`src/rtl/uart_arb_pkg.sv`:
```
// Shared types and the round-robin search used by the UART TX arbiter.
package uart_arb_pkg;

   localparam int BYTE_W  = 8;
   localparam int MAX_REQ = 8;

   typedef enum logic [1:0] {
      IDLE = 2'b00,
      XFER = 2'b01
   } arb_state_e;

   typedef struct packed {
      logic       found;
      logic [2:0] idx;
   } pick_t;

   // First set bit of req at or after ptr, wrapping modulo n.
   function automatic pick_t rr_pick(input logic [MAX_REQ-1:0] req,
                                     input logic [2:0]         ptr,
                                     input int unsigned        n);
      pick_t       res;
      int unsigned pos;
      res = '0;
      for (int unsigned k = 0; k < MAX_REQ; k++) begin
         pos = (32'(ptr) + k) % n;
         if ((k < n) && !res.found && req[pos[2:0]]) begin
            res.found = 1'b1;
            res.idx   = pos[2:0];
         end
      end
      return res;
   endfunction

endpackage

```
`src/rtl/uart_rr_picker.sv`:
```
// Combinational winner selection for the TX arbiter.
// UART_ARB_PRIO_EN makes requester 0 a fixed highest priority.
module uart_rr_picker
   import uart_arb_pkg::*;
#(
   parameter int NUM_REQ = 4,
   parameter int ID_W    = 2
) (
   input  logic [NUM_REQ-1:0] req,
   input  logic [ID_W-1:0]    rr_ptr,
   output logic [ID_W-1:0]    winner,
   output logic               any_req
);

   logic [MAX_REQ-1:0] req_ext;
   logic [2:0]         ptr_ext;
   pick_t              pick;

   always_comb begin
      req_ext               = '0;
      req_ext[NUM_REQ-1:0]  = req;
      ptr_ext               = '0;
      ptr_ext[ID_W-1:0]     = rr_ptr;
`ifdef UART_ARB_PRIO_EN
      if (req_ext[0]) begin
         pick.found = 1'b1;
         pick.idx   = '0;
      end else begin
         pick = rr_pick(req_ext & 8'hFE, ptr_ext, NUM_REQ);
      end
`else
      pick = rr_pick(req_ext, ptr_ext, NUM_REQ);
`endif
      winner  = pick.idx[ID_W-1:0];
      any_req = pick.found;
   end

endmodule

```
`src/rtl/uart_tx_arbiter.sv`:
```
// Round-robin arbiter sharing the UART TX FIFO push port between requesters.
// Optional fixed priority for requester 0 via UART_ARB_PRIO_EN.
module uart_tx_arbiter
   import uart_arb_pkg::*;
#(
   parameter int NUM_REQ   = 4,
   parameter int MAX_BURST = 16,
   parameter int ID_W      = (NUM_REQ > 1) ? $clog2(NUM_REQ) : 1
) (
   input  logic                      clk,
   input  logic                      rst,
   input  logic [NUM_REQ-1:0]        req_valid,
   input  logic [NUM_REQ*BYTE_W-1:0] req_data,
   input  logic [NUM_REQ-1:0]        req_last,
   output logic [NUM_REQ-1:0]        req_ready,
   input  logic                      fifo_full,
   output logic                      fifo_wr_en,
   output logic [BYTE_W-1:0]         fifo_wdata,
   output logic [ID_W-1:0]           grant_id,
   output logic                      busy
);

   arb_state_e        state_q, state_d;
   logic [ID_W-1:0]   rr_ptr_q, rr_ptr_d;
   logic [ID_W-1:0]   grant_id_q, grant_id_d;
   logic [7:0]        burst_cnt_q, burst_cnt_d;

   logic [ID_W-1:0]   pick_winner;
   logic              pick_any;
   logic              sel_valid;
   logic              sel_last;
   logic [BYTE_W-1:0] sel_data;

   uart_rr_picker #(
      .NUM_REQ (NUM_REQ),
      .ID_W    (ID_W)
   ) u_picker (
      .req     (req_valid),
      .rr_ptr  (rr_ptr_q),
      .winner  (pick_winner),
      .any_req (pick_any)
   );

   always_comb begin
      sel_valid = 1'b0;
      sel_last  = 1'b0;
      sel_data  = '0;
      for (int i = 0; i < NUM_REQ; i++) begin
         if (ID_W'(i) == grant_id_q) begin
            sel_valid = req_valid[i];
            sel_last  = req_last[i];
            sel_data  = req_data[i*BYTE_W +: BYTE_W];
         end
      end
   end

   always_comb begin
      state_d     = state_q;
      rr_ptr_d    = rr_ptr_q;
      grant_id_d  = grant_id_q;
      burst_cnt_d = burst_cnt_q;
      req_ready   = '0;
      fifo_wr_en  = 1'b0;
      fifo_wdata  = '0;
      busy        = 1'b0;
      case (state_q)
         IDLE: begin
            if (pick_any) begin
               grant_id_d  = pick_winner;
               burst_cnt_d = '0;
               state_d     = XFER;
            end
         end
         XFER: begin
            busy = 1'b1;
            for (int i = 0; i < NUM_REQ; i++) begin
               if (ID_W'(i) == grant_id_q) req_ready[i] = !fifo_full;
            end
            fifo_wr_en = sel_valid & !fifo_full;
            if (fifo_wr_en) begin
               fifo_wdata = sel_data;
               // Last byte and burst limit share one release path.
               if (sel_last || (burst_cnt_q == 8'(MAX_BURST - 1))) begin
                  burst_cnt_d = '0;
                  rr_ptr_d    = (grant_id_q == ID_W'(NUM_REQ - 1)) ? '0
                                                                   : grant_id_q + ID_W'(1);
                  state_d     = IDLE;
               end else begin
                  burst_cnt_d = burst_cnt_q + 8'd1;
               end
            end
         end
         default: state_d = IDLE;
      endcase
   end

   always_ff @(posedge clk or negedge rst) begin
      if (!rst) begin
         state_q     <= IDLE;
         rr_ptr_q    <= '0;
         grant_id_q  <= '0;
         burst_cnt_q <= '0;
      end else begin
         state_q     <= state_d;
         rr_ptr_q    <= rr_ptr_d;
         grant_id_q  <= grant_id_d;
         burst_cnt_q <= burst_cnt_d;
      end
   end

   assign grant_id = grant_id_q;

endmodule
```
`config.mk`:
```
export PLATFORM = asap7
export DESIGN_NAME = uart_tx_arbiter
export DESIGN_NICKNAME = d
export VERILOG_FILES = /design/src/rtl/uart_arb_pkg.sv /design/src/rtl/uart_rr_picker.sv /design/src/rtl/uart_tx_arbiter.sv
export SDC_FILE = /design/constraint.sdc
export NUM_CORES = 1
export LEC_CHECK = 0
export BUFFER_PORTS_ARGS = -buffer_cell BUFx2_ASAP7_75t_R
export CAP_MARGIN = 20
export CORE_UTILIZATION = 40
export CORNER = BC
export DETAILED_ROUTE_END_ITERATION = 12
export MAX_ROUTING_LAYER = M5
export PLACE_DENSITY = 0.75
export SKIP_CTS_REPAIR_TIMING = 1
export SLEW_MARGIN = 20
export SYNTH_ARGS = -nofsm -noshare
export SYNTH_HDL_FRONTEND = slang
export SYNTH_SLANG_ARGS = --single-unit
```
`constraint.sdc`:
```
# times in ps, capacitances in fF
create_clock -name clk -period 180 [get_ports clk]
set_input_delay 9 -clock clk [delete_from_list [all_inputs] [get_ports clk]]
set_output_delay 9 -clock clk [all_outputs]
set_load 3 [all_outputs]
```
==> Flow_metrics.wiki, run 1 <==
{| class="wikitable"
! Metric !! Value
|-
| Run status || finished, violations left
|-
| Failing checks || setup timing
|-
| Share of power burned in the clock network || 6.4%
|-
| Switching power of the nets || 0.4286 mW
|-
| Mean Syn Cell Area || 0.1181 sq um
|-
| Worst setup path class || register to output port
|-
| Global-route total usage across every layer || 9.327%
|-
| Cell leakage power || 16.89 nW
|-
| Category of the worst setup path capture point || output port
|-
| Number of filler cells placed in the layout || 251
|-
| Portion of synthesized cell area occupied by the leading cell type || 26.57%
|-
| Worst-Margin Slew || 42.48 ps
|-
| Worst-path fanout max || 9
|-
| Global-route wire length before repair || 744 um
|-
| Number of nets with antenna violations after detailed routing || 0
|-
| List of cells traversed by the critical path || BUFx3 -> AND2x2 -> AO21x1 -> OR2x2 -> OA211x2 -> BUFx2
|-
| # rows || 24
|-
| Worst hold slack || 2.649 ps
|-
| Achievable clock frequency || 4663 MHz
|-
| Final setup viols || 19
|-
| Final hold violation count || 0
|-
| Starting DRT DRC Count || 52
|-
| Routed via count || 1,823
|-
| Number of remaining DRC errors || 0
|-
| Vertical extent of the die || 8.809 um
|-
| Via density || 6.097
|-
| Sum of negative setup slack || -398.4 ps
|-
| Switching share of total power || 41.49%
|-
| Area of the mapped netlist || 18.55 sq um
|-
| Floorplan die width || 8.809 um
|-
| Sequential Power Share || 15.6%
|-
| Flop and latch count out of synthesis || 13
|-
| Detailed-routed wire length on M4 || 44 um
|-
| Number of global-route vias before repair || 1,701
|-
| Power density over cell area || 37,800 nW/um^2
|-
| Pin count of the biggest net entering global routing || 20
|-
| Routed wl M3 || 204 um
|-
| Setup skew after layout || 2.329 ps
|-
| WL M2 || 183 um
|-
| Type of the most critical hold path || input port to asynchronous set/reset pin
|-
| Synthesized instance count || 157
|-
| Number of maximum-capacitance constraint violations || 0
|-
| Layout overhead on the synthesized area || 47.33%
|-
| Die Footprint || 77.60 sq um
|-
| Critical path data arrival time || 205 ps
|-
| Routed WL per cell || 1.522 um
|-
| Most common flop cell mapped by yosys || DFFASRHQNx1_ASAP7_75t_R
|-
| CP required || 171 ps
|-
| Largest stage delay on the critical path || 54 ps
|-
| Most area-consuming cells after synthesis || DFFASRHQNx1_ASAP7_75t_R, AND2x2_ASAP7_75t_R, OA211x2_ASAP7_75t_R, AO21x1_ASAP7_75t_R, OAI21x1_ASAP7_75t_R
|-
| Total CTS buffers || 3
|-
| I/O pin cnt || 59
|-
| Comb pwr share || 78.0%
|-
| Post-CTS clock slew at the launch and capture registers of the worst setup and hold paths || 19 ps
|-
| Number of buffers on the longest clock path || 2
|-
| Cell Int Power || 0.6043 mW
|-
| Cell type of the slowest stage on the worst timing path || DFFASRHQNx1_ASAP7_75t_R
|-
| Final GP Congestion || 0.5593
|-
| Final critical-path required period || 214.5 ps
|-
| Clock latency reported for the late side of the worst-skew pair || 31 ps
|-
| Worst slew margin relative to its limit || 86.72%
|-
| Detailed-placement wirelength estimate || 363.7 um
|-
| Unrepaired setup endpoints after global routing || yes
|-
| Number of sinks driven by the clock tree || 13
|-
| Wire length after detailed routing || 455 um
|-
| Number of warnings reported in the yosys synthesis log || 1
|-
| Starting Density || 42.40%
|-
| Count of final max-slew check failures || 0
|-
| GRT overflow || 0
|-
| H-Tree Depth || 1
|-
| Register area share after synthesis || 26.57%
|-
| Area of the core || 43.74 sq um
|-
| Async set-or-reset flop fraction in the synthesized netlist || 100.0%
|-
| Antenna cells || 0
|-
| Worst VDD drop || 0.008140 V
|-
| TritonCTS clock tree || done
|-
| Cell type contributing the most total cell area after synthesis || DFFASRHQNx1_ASAP7_75t_R
|-
| Total number of nets in the final design || 295
|-
| Number of iterations in the first detailed-routing pass || 3
|-
| Type of origin of the critical path || register
|-
| Root buffer cell || BUFx2_ASAP7_75t_R
|-
| Port Buffers || 58
|-
| Share of cells above drive strength 1 || 60.56%
|-
| Most common cell in the netlist || AND2x2_ASAP7_75t_R
|-
| Most frequent cells after synthesis || AND2x2_ASAP7_75t_R, AO21x1_ASAP7_75t_R, OA211x2_ASAP7_75t_R, DFFASRHQNx1_ASAP7_75t_R, INVx1_ASAP7_75t_R
|-
| Portion of the clock cycle consumed by the worst path in the final layout || 119.1%
|-
| Number of library cell types mapped by synthesis || 28
|-
| Worst setup slack after layout || -34.46 ps
|}
## routing by layer
| layer | track usage [%] | up-vias | part of all wire (%) |
|---|---|---|---|
| M2 | 17.82 | 947 | 40 |
| M5 | 2.673 | 0 | 5.3 |
| M7 | - | - | 0 |
| M1 | - | 733 | - |
| M4 | 1.703 | 28 | 9.7 |
| M3 | 12.87 | 115 | 45 |
| M6 | - | 0 | 0 |
## power groups by stage
| stage | combinational [mW] | clock (mW) | sequential, mW |
|---|---|---|---|
| 2_1_floorplan | 0.555 | 0 | 0.174 |
| 3_3_place_gp | 0.744 | 0 | 0.163 |
| 3_5_place_dp | 0.747 | 0 | 0.163 |
| 4_1_cts | 0.748 | 0.0670 | 0.161 |
| 5_1_grt | 0.837 | 0.0695 | 0.163 |
| 6_report | 0.805 | 0.0660 | 0.161 |
## sequential cells by signal, indices dropped and copies added (netlist names)
signal,flops
rr_ptr_q,2
grant_id,2
burst_cnt_q,8
state_q,1
## worst paths after layout
check / startpoint / end / slack, ps / cells past startpoint
setup reg to reg: grant_id[1] / burst_cnt_q[7] / -21 / 7
hold / removal: rst / burst_cnt_q[0] / 3 / 3
max in group asynchronous: rst / burst_cnt_q[7] / 167 / 3
setup / recovery: grant_id[1] / fifo_wdata[6] / -34 / 6
min in group clk: req_valid[1] / grant_id[1] / 17 / 4
hold reg to reg: burst_cnt_q[7] / burst_cnt_q[7] / 51 / 2
## cells in the final DEF (no fill, tap or decap)
cell type	Yosys	routed
OR4x2_ASAP7_75t_R	1	1
DFFASRHQNx1_ASAP7_75t_R	13	13
NOR2x1_ASAP7_75t_R	4	4
OR4x1_ASAP7_75t_R	2	2
OAI21x1_ASAP7_75t_R	8	8
AOI21x1_ASAP7_75t_R	1	1
BUFx2_ASAP7_75t_R	6	58
INVx2_ASAP7_75t_R	1	2
AND5x1_ASAP7_75t_R	1	1
AOI22x1_ASAP7_75t_R	3	3
XOR2x2_ASAP7_75t_R	2	2
AND3x1_ASAP7_75t_R	5	5
AO22x1_ASAP7_75t_R	1	1
BUFx3_ASAP7_75t_R	0	21
OA22x2_ASAP7_75t_R	2	2
AO21x2_ASAP7_75t_R	1	1
INVx1_ASAP7_75t_R	11	11
NAND2x1_ASAP7_75t_R	8	8
AO21x1_ASAP7_75t_R	19	19
OR2x2_ASAP7_75t_R	10	10
OR3x1_ASAP7_75t_R	7	7
BUFx4f_ASAP7_75t_R	1	1
BUFx6f_ASAP7_75t_R	1	9
TIEHIx1_ASAP7_75t_R	1	13
AO32x1_ASAP7_75t_R	2	2
AND2x2_ASAP7_75t_R	23	23
OA21x2_ASAP7_75t_R	6	6
AOI221x1_ASAP7_75t_R	1	1
OA211x2_ASAP7_75t_R	16	16
## final cells by class
type                            count  area [sq um]  share of cell area, %
Tap cell                           48         1.400                  5.123
Clock buffer                        4        0.2916                  1.067
Inverter                           12        0.5395                  1.974
Timing Repair inverter              1       0.05832                 0.2134
Timing Repair Buffer               85         7.203                  26.36
Sequential cell                    13         4.928                  18.04
Multi-Input combinational cell    123         12.33                  45.14
Tie cell                           13        0.5686                  2.081
## cells by family (layout without fill, tap and decap cells)
kind of cell | count (synthesis) | count (layout) | synth area share (%)
compound gates | 60 | 60 | 35.53
simple gates | 61 | 61 | 29.25
xor+xnor | 2 | 2 | 1.730
buf+inv | 20 | 102 | 6.682
other cells | 1 | 13 | 0.2358
flops | 13 | 13 | 26.57
## worst max-delay path: cells and delay by family (launching register included)
kind,cells,cell delay [ps]
flops,1,54
simple gates,2,34
buf+inv,2,43
compound gates,2,41
## stage by stage
step	utilization, %	std cells	instance area [sq um]	setup slack, ps	power [mW]
after floorplan	-	169	19.10	-3.695	0.7288
after global placement	59.33	288	25.95	-0.8131	0.9070
after detailed placement	59.33	288	25.95	-2.115	0.9102
after CTS	60.00	292	26.24	-36.66	0.9762
after global routing	62.47	299	27.32	-39.08	1.069
final	62.47	299	27.32	-34.46	1.033
Note: power is estimated with default switching activity, not from simulation.
==> run 2, diff against run 1 <==
Settings changed: ABC_AREA set to 1, MAX_ROUTING_LAYER M5 to not set, PLACE_DENSITY 0.75 to 0.72.
==> Flow_metrics.wiki, run 2 <==
{| class="wikitable"
! Metric !! Value
|-
| Run status || finished, violations left
|-
| Failing checks || setup timing
|-
| Leading cell type in the layout, fill and taps excluded || BUFx2_ASAP7_75t_R
|-
| Register area share after synthesis || 20.02%
|-
| Flip-flop count of the largest register, all copies and words added || 8
|-
| Async set-or-reset flop fraction in the synthesized netlist || 100.0%
|-
| Share of power burned in the clock network || 5.9%
|-
| Mean Syn Cell Area || 0.1282 sq um
|-
| Area of the core || 58.79 sq um
|-
| Most area-consuming cells after synthesis || DFFASRHQNx1_ASAP7_75t_R, NAND2x1_ASAP7_75t_R, NOR2x1_ASAP7_75t_R, OAI21x1_ASAP7_75t_R, OA221x2_ASAP7_75t_R
|-
| Pin count of the biggest net entering global routing || 14
|-
| Detailed-routed wire length on M4 || 72 um
|-
| Count of final max-slew check failures || 0
|-
| Clock latency reported for the late side of the worst-skew pair || 32 ps
|-
| Number of nets with antenna violations after detailed routing || 0
|-
| Root buffer cell || BUFx2_ASAP7_75t_R
|-
| Cell type contributing the most total cell area after synthesis || DFFASRHQNx1_ASAP7_75t_R
|-
| Setup skew after layout || 2.931 ps
|-
| Comb pwr share || 85.1%
|-
| Switching share of total power || 47.25%
|-
| Uppermost metal layer occupied by signal nets || M5
|-
| Share of cells above drive strength 1 || 54.43%
|-
| Portion of the clock cycle consumed by the worst path in the final layout || 115.8%
|-
| Achievable clock frequency || 4798 MHz
|-
| Final setup viols || 19
|-
| Routed via count || 2,107
|-
| WL M2 || 220 um
|-
| Leading cell types in the layout, fill and taps excluded || BUFx2_ASAP7_75t_R, BUFx3_ASAP7_75t_R, NAND2x1_ASAP7_75t_R, NOR2x1_ASAP7_75t_R, OAI21x1_ASAP7_75t_R
|-
| Final standard cell utilization of the core || 63.07%
|-
| Worst setup path class || register to output port
|-
| Summed area of non-filler cells in the final layout || 37.08 sq um
|-
| Routed wl M3 || 259 um
|-
| Worst VDD drop || 0.009384 V
|-
| Switching power of the nets || 0.7967 mW
|-
| Unrepaired setup endpoints after global routing || yes
|-
| Number of buffers on the longest clock path || 2
|-
| Category of the worst setup path capture point || output port
|-
| Main combinational cell family by area after synthesis || simple AND/OR/NAND/NOR gates
|-
| Type of origin of the critical path || register
|-
| Total chip power || 1.686 mW
|-
| Power density over cell area || 45,470 nW/um^2
|-
| Category of cells accounting for the largest share of critical-path delay || buffers and inverters
|-
| Area of the mapped netlist || 24.61 sq um
|-
| Die Footprint || 96.88 sq um
|-
| Largest register by flop count || burst_cnt_q
|-
| Cell leakage power || 23.34 nW
|-
| Post-CTS clock slew at the launch and capture registers of the worst setup and hold paths || 20 ps
|-
| Portion of synthesized cell area occupied by the leading cell type || 20.02%
|-
| Crit path buffers/inverters || 4
|-
| Sequential Power Share || 9.0%
|-
| Total number of nets in the final design || 360
|-
| Via density || 5.664
|-
| Cell type of the slowest stage on the worst timing path || DFFASRHQNx1_ASAP7_75t_R
|-
| Starting Density || 41.86%
|-
| Final critical-path required period || 208.4 ps
|-
| Worst-path fanout max || 6
|-
| Starting DRT DRC Count || 18
|-
| Worst-Margin Slew || 46.20 ps
|-
| Number of iterations in the first detailed-routing pass || 3
|-
| Number of maximum-capacitance constraint violations || 0
|-
| Flop and latch count out of synthesis || 13
|-
| TritonCTS clock tree || done
|-
| Cell occurring most often along the worst timing path || BUFx6f_ASAP7_75t_R
|-
| Routed WL per cell || 1.546 um
|-
| Most common flop cell mapped by yosys || DFFASRHQNx1_ASAP7_75t_R
|-
| Number of warnings reported in the yosys synthesis log || 1
|-
| Number of sinks driven by the clock tree || 13
|-
| Critical path data arrival time || 199 ps
|-
| Number of library cell types mapped by synthesis || 27
|-
| Sum of negative setup slack || -315.1 ps
|-
| # rows || 28
|-
| Final hold violation count || 0
|-
| Synthesized instance count || 192
|-
| Number of global-route vias before repair || 1,993
|-
| Vertical extent of the die || 9.843 um
|-
| Post-synthesis share of cell area spent on and, or, nand and nor gates || 35.25%
|-
| H-Tree Depth || 1
|-
| Detailed-placement wirelength estimate || 477.8 um
|-
| Global-route wire length before repair || 900 um
|-
| Worst setup slack after layout || -28.42 ps
|-
| Cell Int Power || 0.8893 mW
|-
| Number of remaining DRC errors || 0
|-
| Adder and majority gate portion of the synthesized area || 0%
|-
| Wire length after detailed routing || 575 um
|-
| Fraction of synthesized cell area in xor and xnor cells || 3.910%
|-
| List of cells traversed by the critical path || BUFx6f -> INVx6 -> NOR2x2 -> AO21x1 -> AOI21x1 -> BUFx3 -> OA221x2 -> BUFx6f
|-
| Worst slew margin relative to its limit || 85.56%
|-
| Port Buffers || 58
|-
| Total CTS buffers || 3
|-
| Standard cell area after detailed placement || 33.90 sq um
|-
| Final GP Congestion || 0.5314
|-
| Global-route total usage across every layer || 7.154%
|-
| Largest stage delay on the critical path || 44 ps
|-
| Most frequent cells after synthesis || NAND2x1_ASAP7_75t_R, NOR2x1_ASAP7_75t_R, OAI21x1_ASAP7_75t_R, INVx1_ASAP7_75t_R, DFFASRHQNx1_ASAP7_75t_R
|-
| CP required || 171 ps
|-
| Number of filler cells placed in the layout || 315
|-
| Floorplan die width || 9.843 um
|-
| Layout overhead on the synthesized area || 50.65%
|-
| GRT overflow || 0
|-
| Type of the most critical hold path || input port to asynchronous set/reset pin
|-
| Antenna cells || 0
|-
| I/O pin cnt || 59
|-
| Compound-cell area share of the yosys netlist || 30.33%
|}
[run 2: cell count changes after synthesis, sizes merged, moves of 9 or more]
cell   previous run  this run
NAND2             8        36
AOI21             1        10
OA211            16         0
AO21             20         9
AND2             23         9
OR2              10         0
OAI21             8        21
NOR2              4        35
[run 2: per-layer routing]
layer / GRT usage, % / vias to the layer above
M7: 0 / -
M6: 0 / 0
M5: 2.428 / 0
M4: 1.914 / 17
M3: 13.58 / 133
M2: 16.92 / 1091
M1: - / 866
[run 2: final timing paths]
path / start / to / slack, ps / cells past startpoint
min in group clk: req_valid[0] / state_q[0] / 23 / 6
min: rst / burst_cnt_q[0] / 1 / 3
max in group asynchronous: rst / rr_ptr_q[1] / 166 / 3
max: grant_id[1] / fifo_wdata[3] / -28 / 8
min reg2reg: burst_cnt_q[3] / burst_cnt_q[3] / 53 / 3
max reg2reg: grant_id[0] / burst_cnt_q[5] / -15 / 10
[run 2: cells by family after synthesis]
family,after synthesis
and+or+nand+nor,85
xor gates and xnor gates,6
other,1
DFF,13
AOI/OAI and AO/OA,58
buffers and inverters,29
[run 2: worst register-to-register path, stage delays in order (launching register included)]
cell,delay [ps]
DFFASRHQNx1_ASAP7_75t_R,46
BUFx3_ASAP7_75t_R,20
NOR2x2_ASAP7_75t_R,12
INVx3_ASAP7_75t_R,7
OAI21x1_ASAP7_75t_R,12
AOI21x1_ASAP7_75t_R,15
BUFx3_ASAP7_75t_R,19
NOR2x2_ASAP7_75t_R,11
BUFx6f_ASAP7_75t_R,20
AOI21x1_ASAP7_75t_R,12
NOR2x1_ASAP7_75t_R,9
[run 2: layout make-up]
class,instances,area [sq um],share of cell area [%]
multi-input combinational,149,17.57,47.39
timing repair buffer,117,10.85,29.26
sequential,13,4.928,13.29
tap,56,1.633,4.404
inverter,20,1.079,2.910
tie,13,0.5686,1.534
clock buffer,4,0.4520,1.219
[run 2: metrics by stage]
step	setup slack, ps	std cells	hold slack (ps)
floorplan	-12.19	204	-7.904
global placement	-4.435	354	13.51
detailed placement	-6.024	354	13.53
CTS	-39.36	358	-20.91
global route	-34.67	372	1.638
finish	-28.42	372	1.466
[run 2: power groups by stage]
stage               combinational [mW]  sequential, mW  clock (mW)
global route                      1.49           0.154       0.104
global placement                  1.25           0.154           0
finish                            1.43           0.152      0.0999
floorplan                        0.966           0.157           0
CTS                               1.26           0.152       0.100
detailed placement                1.26           0.155           0
==> run 3, diff against run 2 <==
Settings changed: PLACE_DENSITY 0.72 to not set, PLACE_DENSITY_LB_ADDON set to 0.05, SETUP_SLACK_MARGIN set to 15.0.
==> Flow_metrics.wiki, run 3 (synthesis gave the netlist of run 2 again) <==
{| class="wikitable"
! Metric !! Value
|-
| Run status || finished, violations left
|-
| Failing checks || setup timing
|-
| Worst setup path class || register to output port
|-
| Worst-path fanout max || 5
|-
| Worst hold slack || 2.222 ps
|-
| Vertical extent of the die || 9.843 um
|-
| Wire length after detailed routing || 566 um
|-
| Worst-Margin Slew || 42.48 ps
|-
| Clock latency reported for the late side of the worst-skew pair || 31 ps
|-
| Global-route total usage across every layer || 7.019%
|-
| Switching share of total power || 48.18%
|-
| Pre-CTS setup slack || -5.624 ps
|-
| Critical path data arrival time || 197 ps
|-
| Cell leakage power || 23.89 nW
|-
| I/O pin cnt || 59
|-
| Number of global-route vias before repair || 2,010
|-
| Starting Density || 41.86%
|-
| Detailed-placement wirelength estimate || 463.3 um
|-
| Category of the worst setup path capture point || output port
|-
| Worst slew margin relative to its limit || 86.72%
|-
| Switching power of the nets || 0.8106 mW
|-
| Post-placement cell count || 348
|-
| CP startpoint || grant_id[1]
|-
| Largest register by flop count || burst_cnt_q
|-
| Achievable clock frequency || 4857 MHz
|-
| Routed WL per cell || 1.526 um
|-
| Unrepaired setup endpoints after global routing || yes
|-
| Number of maximum-capacitance constraint violations || 0
|-
| Worst R2R Start || grant_id[0]
|-
| Number of remaining DRC errors || 0
|-
| Post-CTS clock slew at the launch and capture registers of the worst setup and hold paths || 18 ps
|-
| Number of buffers on the longest clock path || 2
|-
| H-Tree Depth || 1
|-
| Leading cell type in the layout, fill and taps excluded || BUFx2_ASAP7_75t_R
|-
| Antenna cells || 0
|-
| Summed area of non-filler cells in the final layout || 37.46 sq um
|-
| Type of the most critical hold path || input port to asynchronous set/reset pin
|-
| Setup skew after layout || 1.745 ps
|-
| Via density || 5.744
|-
| Global-route wire length before repair || 893 um
|-
| Comb pwr share || 87.1%
|-
| Area of the core || 58.79 sq um
|-
| Flip-flop count of the largest register, all copies and words added || 8
|-
| Share of cells above drive strength 1 || 55.24%
|-
| Count of final max-slew check failures || 0
|-
| Final GP Congestion || 0.5792
|-
| Routed via count || 2,131
|-
| Final setup viols || 21
|-
| Critical path endpoint || fifo_wdata[6]
|-
| Layout overhead on the synthesized area || 52.19%
|-
| Reg2Reg Capture Point || burst_cnt_q[3]
|-
| TritonCTS clock tree || done
|-
| Worst setup slack after layout || -25.89 ps
|-
| Number of iterations in the first detailed-routing pass || 3
|-
| Share of power burned in the clock network || 3.9%
|-
| GRT overflow || 0
|-
| Final critical-path required period || 205.9 ps
|-
| Sequential Power Share || 9.0%
|-
| Total chip power || 1.682 mW
|-
| Total number of nets in the final design || 359
|-
| Portion of the clock cycle consumed by the worst path in the final layout || 114.4%
|-
| Final hold violation count || 0
|-
| Cell Int Power || 0.8717 mW
|-
| Flop2flop setup slack || -9 ps
|-
| Port Buffers || 58
|-
| Root buffer cell || BUFx2_ASAP7_75t_R
|-
| Starting DRT DRC Count || 6
|-
| # rows || 28
|-
| Floorplan die width || 9.843 um
|-
| Number of sinks driven by the clock tree || 13
|-
| Power density over cell area || 44,910 nW/um^2
|-
| Die Footprint || 96.88 sq um
|-
| Standard cell area after detailed placement || 33.49 sq um
|-
| Leading cell types in the layout, fill and taps excluded || BUFx2_ASAP7_75t_R, BUFx3_ASAP7_75t_R, BUFx6f_ASAP7_75t_R
|-
| Pin count of the biggest net entering global routing || 14
|-
| Total CTS buffers || 3
|-
| Number of non-filler instances in the completed layout || 371
|-
| Type of origin of the critical path || register
|-
| Number of nets with antenna violations after detailed routing || 0
|-
| CP required || 171 ps
|-
| Worst VDD drop || 0.008506 V
|-
| R2r worst-path depth || 10
|}
## run 3: changes by cell type in the layout (fill, tap and decap cells not counted), sizes merged
cell	before	now
BUF	121	120
## run 3: how the worst min path moves through the flow
stage | start | endpoint | slack, ps | cells after the start
floorplan | rst | burst_cnt_q[0] | -8 | 0
global placement | rst | burst_cnt_q[0] | 13 | 1
detailed placement | rst | burst_cnt_q[0] | 13 | 1
CTS | rst | burst_cnt_q[0] | -20 | 1
global route | rst | burst_cnt_q[0] | 2 | 3
finish | rst | grant_id[0] | 2 | 3
## run 3: power by group through the flow
stage | combinational (mW) | sequential, mW | clock (mW)
after global routing | 1.52 | 0.153 | 0.0701
after detailed placement | 1.22 | 0.155 | 0
after CTS | 1.23 | 0.152 | 0.0661
after global placement | 1.23 | 0.155 | 0
final | 1.46 | 0.152 | 0.0660
after floorplan | 0.967 | 0.157 | 0
## run 3: per-stage QoR
| step | setup TNS, ps | util, % |
|---|---|---|
| 2_1_floorplan | -87.80 | - |
| 3_3_place_gp | -69.54 | 56.97 |
| 3_5_place_dp | -69.12 | 56.97 |
| 4_1_cts | -421.1 | 57.47 |
| 5_1_grt | -432.0 | 63.72 |
| 6_report | -301.7 | 63.72 |
## run 3: area by class of cell
class | instances | area, sq um
clock buffer | 4 | 0.2916
fill | 355 | 21.33
inverter | 20 | 1.094
multi-input combinational | 149 | 17.80
sequential | 13 | 4.928
tap | 56 | 1.633
tie | 13 | 0.5686
timing repair buffer | 116 | 11.14
## run 3: per-layer routing
metal  track usage [%]  wire, um  part of all wire, %
M2               15.49       219                   39
M3               13.39       272                   48
M4               1.373        27                  4.8
M5               4.076        46                  8.1
M6                   0         0                    0
M7                   0         0                    0
## run 3: worst max-delay path, cell delays in order (launching register included)
cell and delay, ps:
DFFASRHQNx1_ASAP7_75t_R 45, BUFx6f_ASAP7_75t_R 19, INVx6_ASAP7_75t_R 9, NOR2x2_ASAP7_75t_R 8, AO21x1_ASAP7_75t_R 18, AOI21x1_ASAP7_75t_R 15, BUFx3_ASAP7_75t_R 19, OA221x2_ASAP7_75t_R 17
BUFx6f_ASAP7_75t_R 13
